File: config.mk
export PLATFORM = ihp-sg13g2
export DESIGN_NAME = axis_arbiter_mux_flat
export DESIGN_NICKNAME = d
export VERILOG_FILES = /design/src/rtl/axis_arbiter_mux_if.sv /design/src/rtl/axis_arbiter_mux.sv /design/src/flat_wrapper.sv
export SDC_FILE = /design/constraint.sdc
export NUM_CORES = 1
export LEC_CHECK = 0
export ABC_AREA = 0
export BUFFER_PORTS_ARGS = -buffer_cell sg13g2_buf_4
export CAP_MARGIN = 20
export CELL_PAD_IN_SITES_DETAIL_PLACEMENT = 1
export CELL_PAD_IN_SITES_GLOBAL_PLACEMENT = 2
export CORE_MARGIN = 20
export CORE_UTILIZATION = 27
export DETAILED_ROUTE_END_ITERATION = 8
export GPL_ROUTABILITY_DRIVEN = 0
export PLACE_DENSITY_LB_ADDON = 0.3
export SLEW_MARGIN = 10
export SYNTH_ARGS = -nofsm -noshare
export SYNTH_HDL_FRONTEND = slang
export SYNTH_SLANG_ARGS = --single-unit
File: constraint.sdc
create_clock -name clk -period 0.9 [get_ports clk]
set_clock_uncertainty 0.05 [all_clocks]
set_input_delay 0 -clock clk [delete_from_list [all_inputs] [get_ports clk]]
set_output_delay 0 -clock clk [all_outputs]
set_load 0.03 [all_outputs]
File: src/rtl/axis_arbiter_mux_if.sv
// axis_arbiter_mux_if: stream bundle between N packet sources, the merging mux and one sink.
//   axis_i_*  : N input streams packed side by side (input i in slice i)
//   axis_o_*  : merged output stream, axis_o_tdest names the source input
//   slave     : the mux's view; master: the sources/sink view
interface axis_arbiter_mux_if #(
    parameter int AXIS_BYTES        = 1,
    parameter int AXIS_USER_BITS    = 1,
    parameter int NUM_SLAVE_STREAMS = 2
);
    localparam int AXIS_DEST_BITS = (NUM_SLAVE_STREAMS == 1) ? 1 : $clog2(NUM_SLAVE_STREAMS);
    logic [NUM_SLAVE_STREAMS-1:0]                  axis_i_tready;
    logic [NUM_SLAVE_STREAMS-1:0]                  axis_i_tvalid;
    logic [NUM_SLAVE_STREAMS-1:0]                  axis_i_tlast;
    logic [NUM_SLAVE_STREAMS*AXIS_BYTES*8-1:0]     axis_i_tdata;
    logic [NUM_SLAVE_STREAMS*AXIS_USER_BITS-1:0]   axis_i_tuser;
    logic                                          axis_o_tready;
    logic                                          axis_o_tvalid;
    logic                                          axis_o_tlast;
    logic [AXIS_BYTES*8-1:0]                       axis_o_tdata;
    logic [AXIS_USER_BITS-1:0]                     axis_o_tuser;
    logic [AXIS_DEST_BITS-1:0]                     axis_o_tdest;

    modport slave (
        output axis_i_tready,
        input  axis_i_tvalid, axis_i_tlast, axis_i_tdata, axis_i_tuser,
        input  axis_o_tready,
        output axis_o_tvalid, axis_o_tlast, axis_o_tdata, axis_o_tuser, axis_o_tdest
    );

    modport master (
        input  axis_i_tready,
        output axis_i_tvalid, axis_i_tlast, axis_i_tdata, axis_i_tuser,
        output axis_o_tready,
        input  axis_o_tvalid, axis_o_tlast, axis_o_tdata, axis_o_tuser, axis_o_tdest
    );
endinterface

File: src/rtl/axis_arbiter_mux.sv
// axis_arbiter_mux: packet-level round-robin merge of N AXI-Stream inputs onto one output.
//   clk     : clock, rising edge
//   aresetn : asynchronous active-low reset
//   axis    : stream bundle (slave modport); axis_o_tdest carries the source index
module axis_arbiter_mux #(
    parameter int AXIS_BYTES        = 1,
    parameter int AXIS_USER_BITS    = 1,
    parameter int NUM_SLAVE_STREAMS = 2
) (
    input  logic              clk,
    input  logic              aresetn,
    axis_arbiter_mux_if.slave axis
);
    localparam int N  = NUM_SLAVE_STREAMS;
    localparam int DW = AXIS_BYTES * 8;
    localparam int UW = AXIS_USER_BITS;
    localparam int DB = (N == 1) ? 1 : $clog2(N);

    typedef enum logic {ARB, PASS} state_t;

    state_t        state;
    logic [DB-1:0] grant, rr_last, pick;
    logic          any_valid, room, take;

    // Walk from the farthest candidate back to rr_last+1 so the nearest valid one wins.
    always_comb begin
        pick      = rr_last;
        any_valid = 1'b0;
        for (int k = N; k >= 1; k--) begin
            if (axis.axis_i_tvalid[DB'((int'(rr_last) + k) % N)]) begin
                pick      = DB'((int'(rr_last) + k) % N);
                any_valid = 1'b1;
            end
        end
    end

    assign room               = !axis.axis_o_tvalid || axis.axis_o_tready;
    assign take               = (state == PASS) && room && axis.axis_i_tvalid[grant];
    assign axis.axis_i_tready = (state == PASS && room) ? N'(1) << grant : '0;

    always_ff @(posedge clk or negedge aresetn) begin
        if (!aresetn) begin
            state              <= ARB;
            grant              <= '0;
            rr_last            <= DB'(N - 1);
            axis.axis_o_tvalid <= 1'b0;
            axis.axis_o_tlast  <= 1'b0;
            axis.axis_o_tdata  <= '0;
            axis.axis_o_tuser  <= '0;
            axis.axis_o_tdest  <= '0;
        end else begin
            // A beat loading below overrides this clear on the same edge.
            if (axis.axis_o_tready)
                axis.axis_o_tvalid <= 1'b0;
            if (state == ARB) begin
                if (any_valid) begin
                    grant <= pick;
                    state <= PASS;
                end
            end else if (take) begin
                axis.axis_o_tvalid <= 1'b1;
                axis.axis_o_tlast  <= axis.axis_i_tlast[grant];
                axis.axis_o_tdata  <= DW'(axis.axis_i_tdata >> (32'(grant) * DW));
                axis.axis_o_tuser  <= UW'(axis.axis_i_tuser >> (32'(grant) * UW));
                axis.axis_o_tdest  <= grant;
                if (axis.axis_i_tlast[grant]) begin
                    rr_last <= grant;
                    state   <= ARB;
                end
            end
        end
    end
endmodule
File: src/flat_wrapper.sv
// flat-port wrapper written by rule: the top's interface ports become plain ports
module axis_arbiter_mux_flat 
#(
    parameter int AXIS_BYTES        = 1,
    parameter int AXIS_USER_BITS    = 1,
    parameter int NUM_SLAVE_STREAMS = 2
)
  (clk, aresetn, axis_axis_i_tready, axis_axis_i_tvalid, axis_axis_i_tlast, axis_axis_i_tdata, axis_axis_i_tuser, axis_axis_o_tready, axis_axis_o_tvalid, axis_axis_o_tlast, axis_axis_o_tdata, axis_axis_o_tuser, axis_axis_o_tdest);
  axis_arbiter_mux_if #(.AXIS_BYTES(AXIS_BYTES), .AXIS_USER_BITS(AXIS_USER_BITS), .NUM_SLAVE_STREAMS(NUM_SLAVE_STREAMS)) axis_i ();
  input  logic clk;
  input  logic aresetn;
  output wire logic [$bits(axis_i.axis_i_tready)-1:0] axis_axis_i_tready;
  input wire logic [$bits(axis_i.axis_i_tvalid)-1:0] axis_axis_i_tvalid;
  input wire logic [$bits(axis_i.axis_i_tlast)-1:0] axis_axis_i_tlast;
  input wire logic [$bits(axis_i.axis_i_tdata)-1:0] axis_axis_i_tdata;
  input wire logic [$bits(axis_i.axis_i_tuser)-1:0] axis_axis_i_tuser;
  input wire logic [$bits(axis_i.axis_o_tready)-1:0] axis_axis_o_tready;
  output wire logic [$bits(axis_i.axis_o_tvalid)-1:0] axis_axis_o_tvalid;
  output wire logic [$bits(axis_i.axis_o_tlast)-1:0] axis_axis_o_tlast;
  output wire logic [$bits(axis_i.axis_o_tdata)-1:0] axis_axis_o_tdata;
  output wire logic [$bits(axis_i.axis_o_tuser)-1:0] axis_axis_o_tuser;
  output wire logic [$bits(axis_i.axis_o_tdest)-1:0] axis_axis_o_tdest;
  assign axis_axis_i_tready = axis_i.axis_i_tready;
  assign axis_i.axis_i_tvalid = axis_axis_i_tvalid;
  assign axis_i.axis_i_tlast = axis_axis_i_tlast;
  assign axis_i.axis_i_tdata = axis_axis_i_tdata;
  assign axis_i.axis_i_tuser = axis_axis_i_tuser;
  assign axis_i.axis_o_tready = axis_axis_o_tready;
  assign axis_axis_o_tvalid = axis_i.axis_o_tvalid;
  assign axis_axis_o_tlast = axis_i.axis_o_tlast;
  assign axis_axis_o_tdata = axis_i.axis_o_tdata;
  assign axis_axis_o_tuser = axis_i.axis_o_tuser;
  assign axis_axis_o_tdest = axis_i.axis_o_tdest;
  axis_arbiter_mux #(.AXIS_BYTES(AXIS_BYTES), .AXIS_USER_BITS(AXIS_USER_BITS), .NUM_SLAVE_STREAMS(NUM_SLAVE_STREAMS)) u_core (.clk(clk), .aresetn(aresetn), .axis(axis_i));
endmodule
File: ihp-sg13g2_excerpts/config.mk
# From ihp-sg13g2/config.mk (excerpt)
# A value set with ?= is a default, which the design's own settings replace.
export DONT_USE_CELLS += \
sg13g2_lgcp_1 \
sg13g2_sighold \
sg13g2_slgcp_1 \
sg13g2_dfrbp_2
export IO_PLACER_V ?= Metal2
export IO_PLACER_H ?= Metal3
export MIN_ROUTING_LAYER    ?= Metal2
export MAX_ROUTING_LAYER    ?= Metal5
File: ihp-sg13g2_excerpts/tech.lef
# From ihp-sg13g2/lef/sg13g2_tech.lef (excerpt)
LAYER Metal2
  TYPE ROUTING ;
  DIRECTION VERTICAL ;
  PITCH 0.48 ;
  WIDTH 0.20 ;
END Metal2
LAYER Metal3
  TYPE ROUTING ;
  DIRECTION HORIZONTAL ;
  PITCH 0.42 ;
  WIDTH 0.20 ;
END Metal3
LAYER Metal4
  TYPE ROUTING ;
  DIRECTION VERTICAL ;
  PITCH 0.48 ;
  WIDTH 0.20 ;
END Metal4
LAYER Metal5
  TYPE ROUTING ;
  DIRECTION HORIZONTAL ;
  PITCH 0.42 ;
  WIDTH 0.20 ;
END Metal5
# From ihp-sg13g2/lef/sg13g2_stdcell.lef (excerpt)
SITE CoreSite
  CLASS CORE ;
  SIZE 0.48 BY 3.78 ;
END CoreSite
File: ihp-sg13g2_excerpts/setRC.tcl
# From ihp-sg13g2/setRC.tcl (excerpt)
# Resistance in kohm and capacitance in pF, per um of wire. Final timing uses extracted values instead.
set_layer_rc -layer Metal2 -resistance 2.53519E-03 -capacitance 1.69121E-04
set_layer_rc -layer Metal3 -resistance 1.54329E-03 -capacitance 1.82832E-04
set_layer_rc -layer Metal4 -resistance 6.31424E-04 -capacitance 1.66454E-04
set_layer_rc -layer Metal5 -resistance 6.84051E-04 -capacitance 8.57431E-05
set_wire_rc -signal -resistance 2.07259E-03 -capacitance 1.73072E-04
set_wire_rc -clock -resistance 2.48603E-03 -capacitance 1.44812E-04
File: ihp-sg13g2_excerpts/cells.lib
/* Excerpt of the cell library that the flow read, with its values unchanged. It holds, for a
   selection of cell families, the type with the most total area after synthesis (run 1). It also
   covers part of the worst setup path after synthesis (run 1). Some of that path's arcs have their
   delay table, with only the index points near the path's slews and loads. Where several tables fit
   an arc's edges, the slowest sets its delay; tables that set no delay on this path are left out.
   Everything else is left out. */
/* ihp-sg13g2/lib/sg13g2_stdcell_typ_1p20V_25C.lib */
library (sg13g2_stdcell_typ_1p20V_25C) {
  delay_model : table_lookup;
  capacitive_load_unit (1,pf);
  leakage_power_unit : "1pW";
  time_unit : "1ns";
  voltage_unit : "1V";
  nom_temperature : 25;
  nom_voltage : 1.2;
  operating_conditions (sg13g2_stdcell_typ_1p20V_25C) {
    process : 1;
    temperature : 25;
    voltage : 1.2;
  }
  lu_table_template (TIMING_DELAY_7x7ds1) {
    variable_1 : input_net_transition;
    variable_2 : total_output_net_capacitance;
  }
  cell (sg13g2_and2_1) {
    area : 9.072;
    cell_leakage_power : 137.61;
    pin (X) {
      direction : "output";
      function : "(A*B)";
      max_capacitance : 0.3;
    }
    pin (A) {
      direction : "input";
      capacitance : 0.00254256;
      rise_capacitance : 0.00254437;
      fall_capacitance : 0.00254074;
    }
    pin (B) {
      direction : "input";
      capacitance : 0.00253612;
      rise_capacitance : 0.0025895;
      fall_capacitance : 0.00248274;
    }
  }
  cell (sg13g2_and3_2) {
    area : 12.7008;
    pin (X) {
      direction : "output";
      function : "(A*B*C)";
      max_capacitance : 0.6;
      timing () {
        related_pin : "C";
        timing_sense : positive_unate;
        timing_type : combinational;
        cell_rise (TIMING_DELAY_7x7ds1) {
          index_1 ("0.0186, 0.0966, 0.174");
          index_2 ("0.001, 0.0468");
          values ( \
            "0.125011, 0.213921", \
            "0.155033, 0.24422", \
            "0.177916, 0.268346" \
          );
        }
      }
    }
    pin (A) {
      direction : "input";
      capacitance : 0.00255446;
      rise_capacitance : 0.00255073;
      fall_capacitance : 0.00255819;
    }
    pin (B) {
      direction : "input";
      capacitance : 0.00252396;
      rise_capacitance : 0.00257083;
      fall_capacitance : 0.00247709;
    }
    pin (C) {
      direction : "input";
      capacitance : 0.00252784;
      rise_capacitance : 0.00258596;
      fall_capacitance : 0.00246972;
    }
  }
  cell (sg13g2_buf_8) {
    area : 23.5872;
    cell_leakage_power : 692.69;
    pin (X) {
      direction : "output";
      function : "A";
      max_capacitance : 2.4;
      timing () {
        related_pin : "A";
        timing_sense : positive_unate;
        timing_type : combinational;
        cell_rise (TIMING_DELAY_7x7ds1) {
          index_1 ("0.0186, 0.0966, 0.174");
          index_2 ("0.001, 0.1872");
          values ( \
            "0.0558704, 0.128711", \
            "0.0936785, 0.167695", \
            "0.118276, 0.194256" \
          );
        }
        cell_fall (TIMING_DELAY_7x7ds1) {
          index_1 ("0.0186, 0.0966");
          index_2 ("0.001, 0.1872");
          values ( \
            "0.0630408, 0.128584", \
            "0.100198, 0.166951" \
          );
        }
      }
    }
    pin (A) {
      direction : "input";
      capacitance : 0.00856578;
      rise_capacitance : 0.00870885;
      fall_capacitance : 0.00842272;
    }
  }
  cell (sg13g2_dfrbpq_1) {
    area : 48.9888;
    cell_leakage_power : 510.516;
    pin (Q) {
      direction : "output";
      function : "IQ";
      max_capacitance : 0.3;
      timing () {
        related_pin : "CLK";
        timing_sense : non_unate;
        timing_type : rising_edge;
        cell_fall (TIMING_DELAY_7x7ds1) {
          index_1 ("0.0186, 0.0966, 0.174");
          index_2 ("0.001, 0.0234");
          values ( \
            "0.154285, 0.209118", \
            "0.191894, 0.246853", \
            "0.217177, 0.272107" \
          );
        }
      }
    }
    pin (CLK) {
      direction : "input";
      capacitance : 0.00276968;
      rise_capacitance : 0.00296935;
      fall_capacitance : 0.00253673;
    }
    pin (D) {
      direction : "input";
      capacitance : 0.00141962;
      rise_capacitance : 0.00140953;
      fall_capacitance : 0.00142972;
    }
    pin (RESET_B) {
      direction : "input";
      capacitance : 0.00508666;
      rise_capacitance : 0.00509659;
      fall_capacitance : 0.00507838;
    }
    ff (IQ,IQN) {
      clear : "RESET_B'";
      clocked_on : "CLK";
      next_state : "D";
    }
  }
  cell (sg13g2_mux2_1) {
    area : 18.144;
    cell_leakage_power : 246.339;
    pin (X) {
      direction : "output";
      function : "(!S*A0)+(S*A1)";
      max_capacitance : 0.3;
      timing () {
        related_pin : "S";
        timing_sense : negative_unate;
        timing_type : combinational;
        when : "(A0 * !A1)";
        cell_rise (TIMING_DELAY_7x7ds1) {
          index_1 ("0.0186, 0.0966");
          index_2 ("0.001, 0.0234");
          values ( \
            "0.115562, 0.184804", \
            "0.148863, 0.218209" \
          );
        }
        cell_fall (TIMING_DELAY_7x7ds1) {
          index_1 ("0.0186, 0.0966, 0.174");
          index_2 ("0.001, 0.0234");
          values ( \
            "0.138607, 0.204684", \
            "0.171992, 0.237997", \
            "0.193266, 0.259153" \
          );
        }
      }
    }
    pin (A0) {
      direction : "input";
      capacitance : 0.00278055;
      rise_capacitance : 0.00282301;
      fall_capacitance : 0.00273808;
    }
    pin (A1) {
      direction : "input";
      capacitance : 0.00288461;
      rise_capacitance : 0.0029269;
      fall_capacitance : 0.00284232;
    }
    pin (S) {
      direction : "input";
      capacitance : 0.00505031;
      rise_capacitance : 0.00509659;
      fall_capacitance : 0.00500403;
    }
  }
}
The excerpt's cells in the synthesized netlist (run 1)
- cells by type (library cell ; count ; area (um^2)):
    dfrbpq_1 ; 15 ; 734.8
    mux2_1 ; 21 ; 381.0
    buf_8 ; 2 ; 47.2
    and2_1 ; 4 ; 36.3
    and3_2 ; 1 ; 12.7
    types not in the excerpt (13) ; 18 ; 161.4
    all cells ; 61 ; 1373.5

Worst setup path after synthesis (run 1), arc by arc
No wires, ideal clock.
- kind: register to register
- launch clock arrival: 0.0000 ns
- arc by arc (library cell ; timing arc ; edges ; slew at the input (ns) ; load (pF) ; cell delay (ns)):
    dfrbpq_1 ; CLK->Q ; rise->fall ; 0.0000 ; 0.0084 ; 0.1635
    buf_8 ; A->X ; fall->fall ; 0.0358 ; 0.0301 ; 0.0815
    mux2_1 ; S->X ; fall->rise ; 0.0274 ; 0.0026 ; 0.1242
    and3_2 ; C->X ; rise->rise ; 0.0296 ; 0.0189 ; 0.1640
    buf_8 ; A->X ; rise->rise ; 0.0649 ; 0.0461 ; 0.0962
    mux2_1 ; S->X ; rise->fall ; 0.0380 ; 0.0014 ; 0.1482
- arrival: 0.7775 ns
- required time: 0.7276 ns
- slack: -0.0499 ns

==> results of run 1 <==
-- state kept, by name, indices dropped and copies added (netlist names) --
signal,count
u_core.axis.axis_o_tdata,8
u_core.axis.axis_o_tdest,1
u_core.axis.axis_o_tlast,1
u_core.axis.axis_o_tuser,1
u_core.axis.axis_o_tvalid,1
u_core.grant,1
u_core.rr_last,1
u_core.state,1
-- cells by family after synthesis --
| logic type | count (synthesis) | synth area share (%) |
|---|---|---|
| mux | 21 | 27.74 |
| compound gates | 6 | 4.357 |
| flops | 15 | 53.50 |
| buf+inv | 5 | 4.756 |
| simple gates | 14 | 9.644 |
-- repair_timing --
action,in CTS,in global routing
hold buffers,2,0
endpoints found under the hold margin,9,0
resized for setup,8,3
endpoints found under the setup margin,6,12
setup buffers,2,1
pin swaps,2,0
-- worst min-delay path, delay by kind of cell --
kind / cells / cell delay, ns
simple gates: 2 / 0.15
buf+inv: 1 / 0.07
-- synth_stat cells, types with 2 or more instances --
library cell / count / area share [%]
and2_1: 4 / 2.6
mux2_1: 21 / 28
o21ai_1: 2 / 1.3
nand2b_1: 2 / 1.3
a21oi_1: 2 / 1.3
inv_1: 2 / 0.79
nor2b_1: 2 / 1.3
buf_8: 2 / 3.4
dfrbpq_1: 15 / 54
-- worst paths after layout --
kind / end / slack, ns / startpoint / cells past startpoint
min reg2reg: u_core.rr_last / 0.26 / u_core.rr_last / 2
min: u_core.axis.axis_o_tvalid / 0.02 / axis_axis_o_tready / 3
max in group asynchronous: u_core.axis.axis_o_tuser / 0.24 / aresetn / 3
max reg2reg: u_core.axis.axis_o_tdata[3] / -0.01 / u_core.grant / 4
max: u_core.axis.axis_o_tdata[3] / -0.01 / u_core.grant / 4
min in group asynchronous: u_core.axis.axis_o_tdata[5] / 0.36 / aresetn / 2
-- power groups by stage --
stage	registers, mW	logic, mW	clock network (mW)
final	1.48	1.71	0.369
after global routing	1.52	1.83	0.411
after CTS	1.49	1.69	0.373
after detailed placement	1.49	1.59	0
after global placement	1.48	1.56	0
after floorplan	1.70	0.719	0
-- routing by layer --
metal / GRT usage [%] / vias to the layer above / share of wire (%)
Metal1: - / 339 / -
Metal2: 10.50 / 294 / 52
Metal3: 6.571 / 2 / 47
Metal5: 0 / - / 0
Metal4: 0 / 0 / 0.30
-- area by class of cell --
class	instances	area share (%)
clock buffers	5	3.356
repair buffers	52	35.15
inverters	2	0.5034
clock inverters	1	0.2517
multi-input cells	41	26.59
flip-flops and latches	15	34.14
-- through the flow --
stage / cell area [um2] / cells / utilization (%) / TNS (ns) / setup WS [ns]
after floorplan: 1374 / 61 / - / -0.3992 / -0.04990
after global placement: 1974 / 105 / 40.84 / 0 / 0.02762
after detailed placement: 1974 / 105 / 40.84 / -0.005674 / -0.005674
after CTS: 2137 / 115 / 44.22 / -0.01316 / -0.004642
after global routing: 2163 / 116 / 44.74 / -0.3476 / -0.04483
final: 2163 / 116 / 44.74 / -0.03590 / -0.009782
==> run metrics, run 1 <==
status=finished, violations left; failing checks=setup timing; Primary FF master, synth=dfrbpq_1; largest net degree at the start of global routing=9; # clock sinks=15; switching power=1.002 mW; Final Setup Violations=8; leading cell types in the layout, fill and taps excluded=buf_4, mux2_1, dfrbpq_1; sequential cell area=738.5 um2; Synth Register Bits=15; sequential power share=a little over two fifths; Detailed Place HPWL=2738 um; internal power=2.561 mW; Metal4 routed WL=about 10 um; pins over their fanout limit=0; Routed Antenna Nets=0; CP max FO=7; Layout area overhead=57.46%; post-layout worst setup margin=-0.009782 ns; number of well taps=0; number of distinct library cells after synthesis=18; DRT Pass-1 Iters=2; worst skew pair latency=0.18 ns; share of layout cells above drive strength 1=approximately half; fmax=around 1.1 GHz; commonest non-fill, non-tap cell in the layout=buf_4; WL per Instance=28.93 um; largest stage delay on the critical path=0.19 ns; sw frac=28.12%; warnings from Yosys=1; Data arrival, critical path=0.92 ns; crit end category=flip-flop; DR DRC count=0; CTS tree=done; final WL=3356 um; relative slew slack=95.27%; WP buf/inv=1; Max Root-Sink Buffers=2; remaining global-route overflow=0; Tot Pwr=roughly 3.6 mW; ANT cells=0; num ports=39; Die W=approximately 110 um; I/O Buffers=38; actual slew at the worst max-slew pin=0.1185 ns; cts bufs inserted=5; Worst EP required=around 0.91 ns; Mapped Cells=between 60 and 70; Vias/cell=approximately 5.5; Max stage delay cell, worst path=dfrbpq_2; number of global-route vias before repair=742; Mapped Area=1374 um2; Comb pwr share=48.0%; Seq/Total Area, Yosys=a little over half; DRT iter0 DRCs=37; crit share post-route=101.1%; multi-input combinational cell area=between 500 and 600 um2; peak supply drop=0.006130 V; Tightest Hold Check Type=in2reg; wire length on Metal3=roughly 1600 um; Hold Vio Cnt, Final=0; Metal2 wire length=1752 um; LEAKAGE=approximately 180 nW; power density over the cells=1648 nW/um2; Crit path max-delay family=multiplexers; Clk pin slew, worst setup/hold paths=roughly 0.04 ns; syn_area_per_cell=22.52 um2; Die Y-Extent=111.3 um; GRT Total Usage=4.139%; Final Max Slew Viols=0; core area=4834 um2; RSZ-0062 raised after global routing=yes; WS Path Type=reg2reg; Worst path most repeated cell=mux2_1; Clock power frac=10.3%; initial core utilization=between 20 and 30%; fin crit period=0.9098 ns; final hold slack=0.01789 ns; H-tree level count=2; FP Rows=18; via count=635; CTS root buf=buf_4; worst path cell trace=mux2_1, and3_2, buf_8, mux2_1; syn_nets=86; die area=12390 um2; Max Cap Viol=0; fillers=318; first-pass GRT wire length=5277 um; startpoint types=flip-flop; initial antenna violation count=0; Final #Nets=roughly 140
No activity file was read; power rests on OpenSTA's default activity.
==> run 2, diff against run 1 <==
- CORE_UTILIZATION: 27 -> 33
- clock period: 0.9 -> 1.1 ns (I/O delays scaled with it)
==> run 2 against run 1 <==
The run now ends clean. Routed wire length fell by 7.0%. Global-route usage rose by 0.21 points. Setup slack better by 0.063 ns. Cell count fell by 2.6%. Total power fell by 26%. Clock-buffer cell count stayed put. Utilization up 8.1 points. Clock power down 43%. Sequential share of layout area rose by 1.6 points. First-iteration DRC count increased by 11%. Critical endpoint is now u_core.axis.axis_o_tdata[1].
==> run metrics, run 2 (synthesis results as in run 1) <==
status=complete, no violations; WS Path Type=in2reg; fillers=242 (-24%); CP max FO=6 (-1); Final #Nets=139 (-2.1%); # clock sinks=15 (unchanged); WL per Instance=27.62 um (-4.5%); Die W=104.5 um (-6.1%); H-tree level count=2 (unchanged); switching power=0.7621 mW (-24%); actual slew at the worst max-slew pin=0.1935 ns (+0.07505 ns); first-pass GRT wire length=4824 um (-8.6%); power density over the cells=1279 nW/um2 (-22%); leading cell types in the layout, fill and taps excluded=buf_4, mux2_1, dfrbpq_1; core area=3890 um2 (-20%); placed cell area=1938 um2 (-1.8%); Final Max Slew Viols=0 (unchanged); worst reg2reg endpoint=u_core.axis.axis_o_tdata[1]; Die Y-Extent=104.5 um (-6.1%); Largest register FFs=8 (unchanged); Final Setup Violations=0 (-8); relative slew slack=92.28% (-3.0 points); sequential power share=46.3% (+4.7 points); largest net degree at the start of global routing=8 (-1); CTS tree=done; final WL=3121 um (-7.0%); crit end category=flip-flop; startpoint types=input pin; post-route cell area=2054 um2 (-5.0%); initial core utilization=35.31% (+6.9 points); Setup crit start=axis_axis_o_tready; die area=10920 um2 (-12%); I/O Buffers=38 (unchanged); share of layout cells above drive strength 1=39.82% (-8.5 points); Worst R2R Path Depth=4 (unchanged); Layout area overhead=49.54%; Vias/cell=5.204 (-4.9%); Detailed Place HPWL=2641 um (-3.5%); Max Root-Sink Buffers=2 (unchanged); post-CTS setup buffers=0 (-2); setup tns final=0 ns (+0.03590 ns); via count=588 (-7.4%); Hold Vio Cnt, Final=0 (unchanged); LEAKAGE=125.3 nW (-30%); cts bufs inserted=5 (unchanged); internal power=1.865 mW (-27%); Routed Antenna Nets=0 (unchanged); min-delay src=axis_axis_i_tvalid[1]; Clock power frac=8.0% (-2.3 points); worst skew pair latency=0.18 ns (about the same); number of global-route vias before repair=673 (-9.3%); worst r2r src=u_core.grant; commonest non-fill, non-tap cell in the layout=buf_4; fin crit period=around 1.0 ns; ANT cells=0 (unchanged); initial antenna violation count=0 (unchanged); Hold Buf Count CTS=3 (+1); GRT Total Usage=4.348% (+0.21 points); setup slack, reg-to-reg=0.09 ns (+0.10 ns); Max Cap Viol=0 (unchanged); CTS root buf=buf_2; DR DRC count=0 (unchanged); DRT iter0 DRCs=41 (+11%); Data arrival, critical path=1.06 ns (+0.14 ns); Worst EP required=1.11 ns (+0.20 ns); Tot Pwr=2.628 mW (-26%); Clk pin slew, worst setup/hold paths=0.05 ns (about the same); Tightest Hold Check Type=in2reg; pins over their fanout limit=0 (unchanged); crit share post-route=a little over nine tenths; RSZ-0062 raised after global routing=no; remaining global-route overflow=0 (unchanged); DRT Pass-1 Iters=4 (+2); peak supply drop=0.003235 V (-47%); number of well taps=0 (unchanged); Comb pwr share=45.8% (-2.2 points); post-cts resize count=0 (-8); fmax=0.9555 GHz; Biggest register=u_core.axis.axis_o_tdata; sw frac=29.00% (+0.88 points); FP Rows=16 (-2); Critical Path End=u_core.axis.axis_o_tdata[1]; num ports=39 (unchanged)
-- run 2: cell count changes in the layout (fill, tap and decap cells not counted), sizes merged --
cell	before	now
buf	55	50
dlygate4sd3	2	4
-- run 2: per-stage QoR --
stage          cells  worst slack, ns  hold slack [ns]  utilization [%]
2_1_floorplan     61           0.1501          0.04701                -
3_3_place_gp     103           0.1589           0.1350            49.81
3_5_place_dp     103          0.09581           0.1354            49.81
4_1_cts          112          0.05568          0.01516            52.38
5_1_grt          113          0.03390         0.007166            52.80
6_report         113          0.05348          0.03606            52.80
-- run 2: cell type report --
type	instances	area [um2]	share of cell area, %
timing repair buffer	49	684.0	33.30
multi-input combinational	41	573.4	27.92
sequential	15	734.8	35.78
clock inverter	1	5.443	0.2650
inverter	2	10.89	0.5300
clock buffer	5	45.36	2.208
-- run 2: power groups by stage --
stage               sequential, mW  combinational [mW]  clock, mW
floorplan                     1.39               0.588          0
global placement              1.22                1.20          0
detailed placement            1.23                1.22          0
CTS                           1.22                1.23      0.223
global route                  1.24                1.29      0.251
finish                        1.22                1.20      0.210
-- run 2: worst min path at each step --
stage	to	cells past startpoint	slack (ns)
final	u_core.rr_last	3	0.04
after global routing	u_core.rr_last	3	0.007
after CTS	u_core.rr_last	3	0.02
after detailed placement	u_core.axis.axis_o_tdata[3]	1	0.14
after global placement	u_core.axis.axis_o_tdata[3]	1	0.14
after floorplan	u_core.axis.axis_o_tdata[0]	0	0.05
-- run 2: worst max-delay path, stage by stage --
cell and delay (ns):
dlygate4sd3_1 0.35, buf_4 0.09, nand2b_1 0.10, and3_2 0.22, buf_1 0.12, mux2_1 0.17
-- run 2: per-layer routing --
metal   global-route usage (%)  wire length (um)  share of wire, %
Metal2                   11.59              1812                58
Metal3                   6.497              1308                42
Metal4                       0                 0                 0
Metal5                       0                 0                 0
==> run 3, diff against run 2 <==
- RECOVER_POWER: unset -> 100
==> run 3 against run 2 <==
Sequential cell count stayed put. Sequential share of layout area is 2.0 points higher. Die area stayed put. Cell area is 5.3% lower. Maximum frequency is 0.17% higher. Critical endpoint unchanged. First-iteration DRC count is 22% lower. Combinational power is 13% lower. Global-route usage stayed put. Hold slack worse by 0.0010 ns. Clock-buffer cell count stayed put. Largest cell class unchanged. Setup slack better by 0.0017 ns. Largest power group unchanged.
==> run metrics, run 3 (synthesis results as in run 1) <==
status=complete, no violations; Die W=104.5 um (unchanged); Detailed Place HPWL=2641 um (unchanged); die area=10920 um2 (unchanged); number of well taps=0 (unchanged); worst r2r src=u_core.grant; core area=3890 um2 (unchanged); ANT cells=0 (unchanged); Clock power frac=8.6% (+0.6 points); Hold EP=u_core.rr_last; Final Max Slew Viols=0 (unchanged); Comb pwr share=42.4% (-3.4 points); worst path cell trace=dlygate4sd3_1, buf_4, nand2b_1, and3_2, buf_1, mux2_1; wire length on Metal3=1309 um (about the same); setup slack, reg-to-reg=0.09 ns (about the same); post-layout worst setup margin=0.05522 ns (+0.001741 ns); Final Util=50.00% (-2.8 points); peak supply drop=0.008479 V (+160%); switching power=0.7481 mW (-1.8%); Vias/cell=5.230 (+0.51%); Max Cap Viol=0 (unchanged); DRT iter0 DRCs=32 (-22%); FP Rows=16 (unchanged); relative slew slack=92.27% (about the same); power density over the cells=1262 nW/um2 (-1.4%); Max stage delay cell, worst path=dlygate4sd3_1; first-pass GRT wire length=4824 um (unchanged); initial core utilization=35.31% (unchanged); placed cell count=103 (unchanged); WS Path Type=in2reg; Tightest Hold Check Type=in2reg; H-tree level count=2 (unchanged); CP max FO=6 (unchanged); Routed Antenna Nets=0 (unchanged); Data arrival, critical path=1.06 ns (about the same); largest stage delay on the critical path=0.35 ns (about the same); Worst EP required=1.11 ns (about the same); startpoint types=input pin; fmax=0.9571 GHz (+0.17%); via count=591 (+0.51%); final WL=3122 um (about the same); Non-Filler Instances=113 (unchanged); fin crit period=1.045 ns (-0.001741 ns); post-route cell area=1945 um2 (-5.3%); Biggest register=u_core.axis.axis_o_tdata; internal power=1.706 mW (-8.6%); leading cell types in the layout, fill and taps excluded=buf_4, mux2_1, buf_1; LEAKAGE=128.6 nW (+2.6%); number of global-route vias before repair=673 (unchanged); Max Root-Sink Buffers=2 (unchanged); WHS Path Cells=3 (unchanged); Clk pin slew, worst setup/hold paths=0.05 ns (about the same); Final Setup Violations=0 (unchanged); setup tns final=0 ns (unchanged); CTS root buf=buf_2; Layout area overhead=41.61%; Die Y-Extent=104.5 um (unchanged); I/O Buffers=38 (unchanged); placed cell area=1938 um2 (unchanged); Largest register FFs=8 (unchanged); Final #Nets=139 (unchanged); worst reg2reg endpoint=u_core.axis.axis_o_tdata[1]; Tot Pwr=2.454 mW (-6.6%); Metal4 routed WL=0 um (unchanged); min-delay src=axis_axis_i_tvalid[1]; fillers=253 (+4.5%); DRT Pass-1 Iters=3 (-1); share of layout cells above drive strength 1=26.55% (-13 points); crit share post-route=94.98% (-0.16 points); final hold slack=0.03503 ns (-0.001039 ns); actual slew at the worst max-slew pin=0.1938 ns (+0.0003006 ns); Place WS=0.09581 ns (unchanged); GRT Total Usage=4.348% (unchanged); WL per Instance=27.63 um (about the same); # clock sinks=15 (unchanged); Hold Vio Cnt, Final=0 (unchanged); commonest non-fill, non-tap cell in the layout=buf_4; DR DRC count=0 (unchanged); crit end category=flip-flop; pins over their fanout limit=0 (unchanged); largest net degree at the start of global routing=8 (unchanged); num ports=39 (unchanged); sw frac=30.49% (+1.5 points); remaining global-route overflow=0 (unchanged); cts bufs inserted=5 (unchanged); Worst R2R Path Depth=4 (unchanged); CTS tree=done; sequential power share=49.0% (+2.7 points); RSZ-0062 raised after global routing=no; Metal2 wire length=1812 um (unchanged); worst skew pair latency=0.18 ns (about the same); initial antenna violation count=0 (unchanged)
[run 3: worst max-delay path by stage]
stage | from | to | slack (ns)
floorplan | u_core.grant | u_core.axis.axis_o_tdata[0] | 0.15
global placement | u_core.grant | u_core.axis.axis_o_tdata[1] | 0.16
detailed placement | u_core.grant | u_core.axis.axis_o_tdata[1] | 0.1
CTS | axis_axis_o_tready | u_core.axis.axis_o_tdata[1] | 0.06
global route | u_core.grant | u_core.axis.axis_o_tdata[1] | 0.03
finish | axis_axis_o_tready | u_core.axis.axis_o_tdata[1] | 0.06
[run 3: critical path, delay by kind of cell]
kind / cells / cell delay [ns]
and+or+nand+nor: 2 / 0.33
buffers and inverters: 3 / 0.56
muxes: 1 / 0.17
[run 3: routing by layer]
| layer | part of all wire, % | vias up | track usage (%) |
|---|---|---|---|
| Metal5 | 0 | - | 0 |
| Metal4 | 0 | 0 | 0 |
| Metal3 | 42 | 0 | 6.497 |
| Metal2 | 58 | 263 | 11.59 |
| Metal1 | - | 328 | - |
[run 3: power groups by stage]
stage / logic, mW / registers, mW / clock network [mW]
after floorplan: 0.588 / 1.39 / 0
after global placement: 1.20 / 1.22 / 0
after detailed placement: 1.22 / 1.23 / 0
after CTS: 1.23 / 1.22 / 0.223
after global routing: 1.13 / 1.23 / 0.251
final: 1.04 / 1.20 / 0.210
[run 3: cell type report]
type                       count  area, um2  area share, %
sequential                    15      734.8          37.78
clock buffer                   5      45.36          2.332
inverter                       2      10.89         0.5597
multi-input combinational     41      573.4          29.48
clock inverter                 1      5.443         0.2799
timing repair buffer          49      575.2          29.57
[run 3: what timing repair did]
action	4_1_cts	5_1_grt
gates resized for setup	0	0
setup buffers	0	0
endpoints found under the setup margin	0	0
hold buffers	3	1
endpoints found under the hold margin	5	1
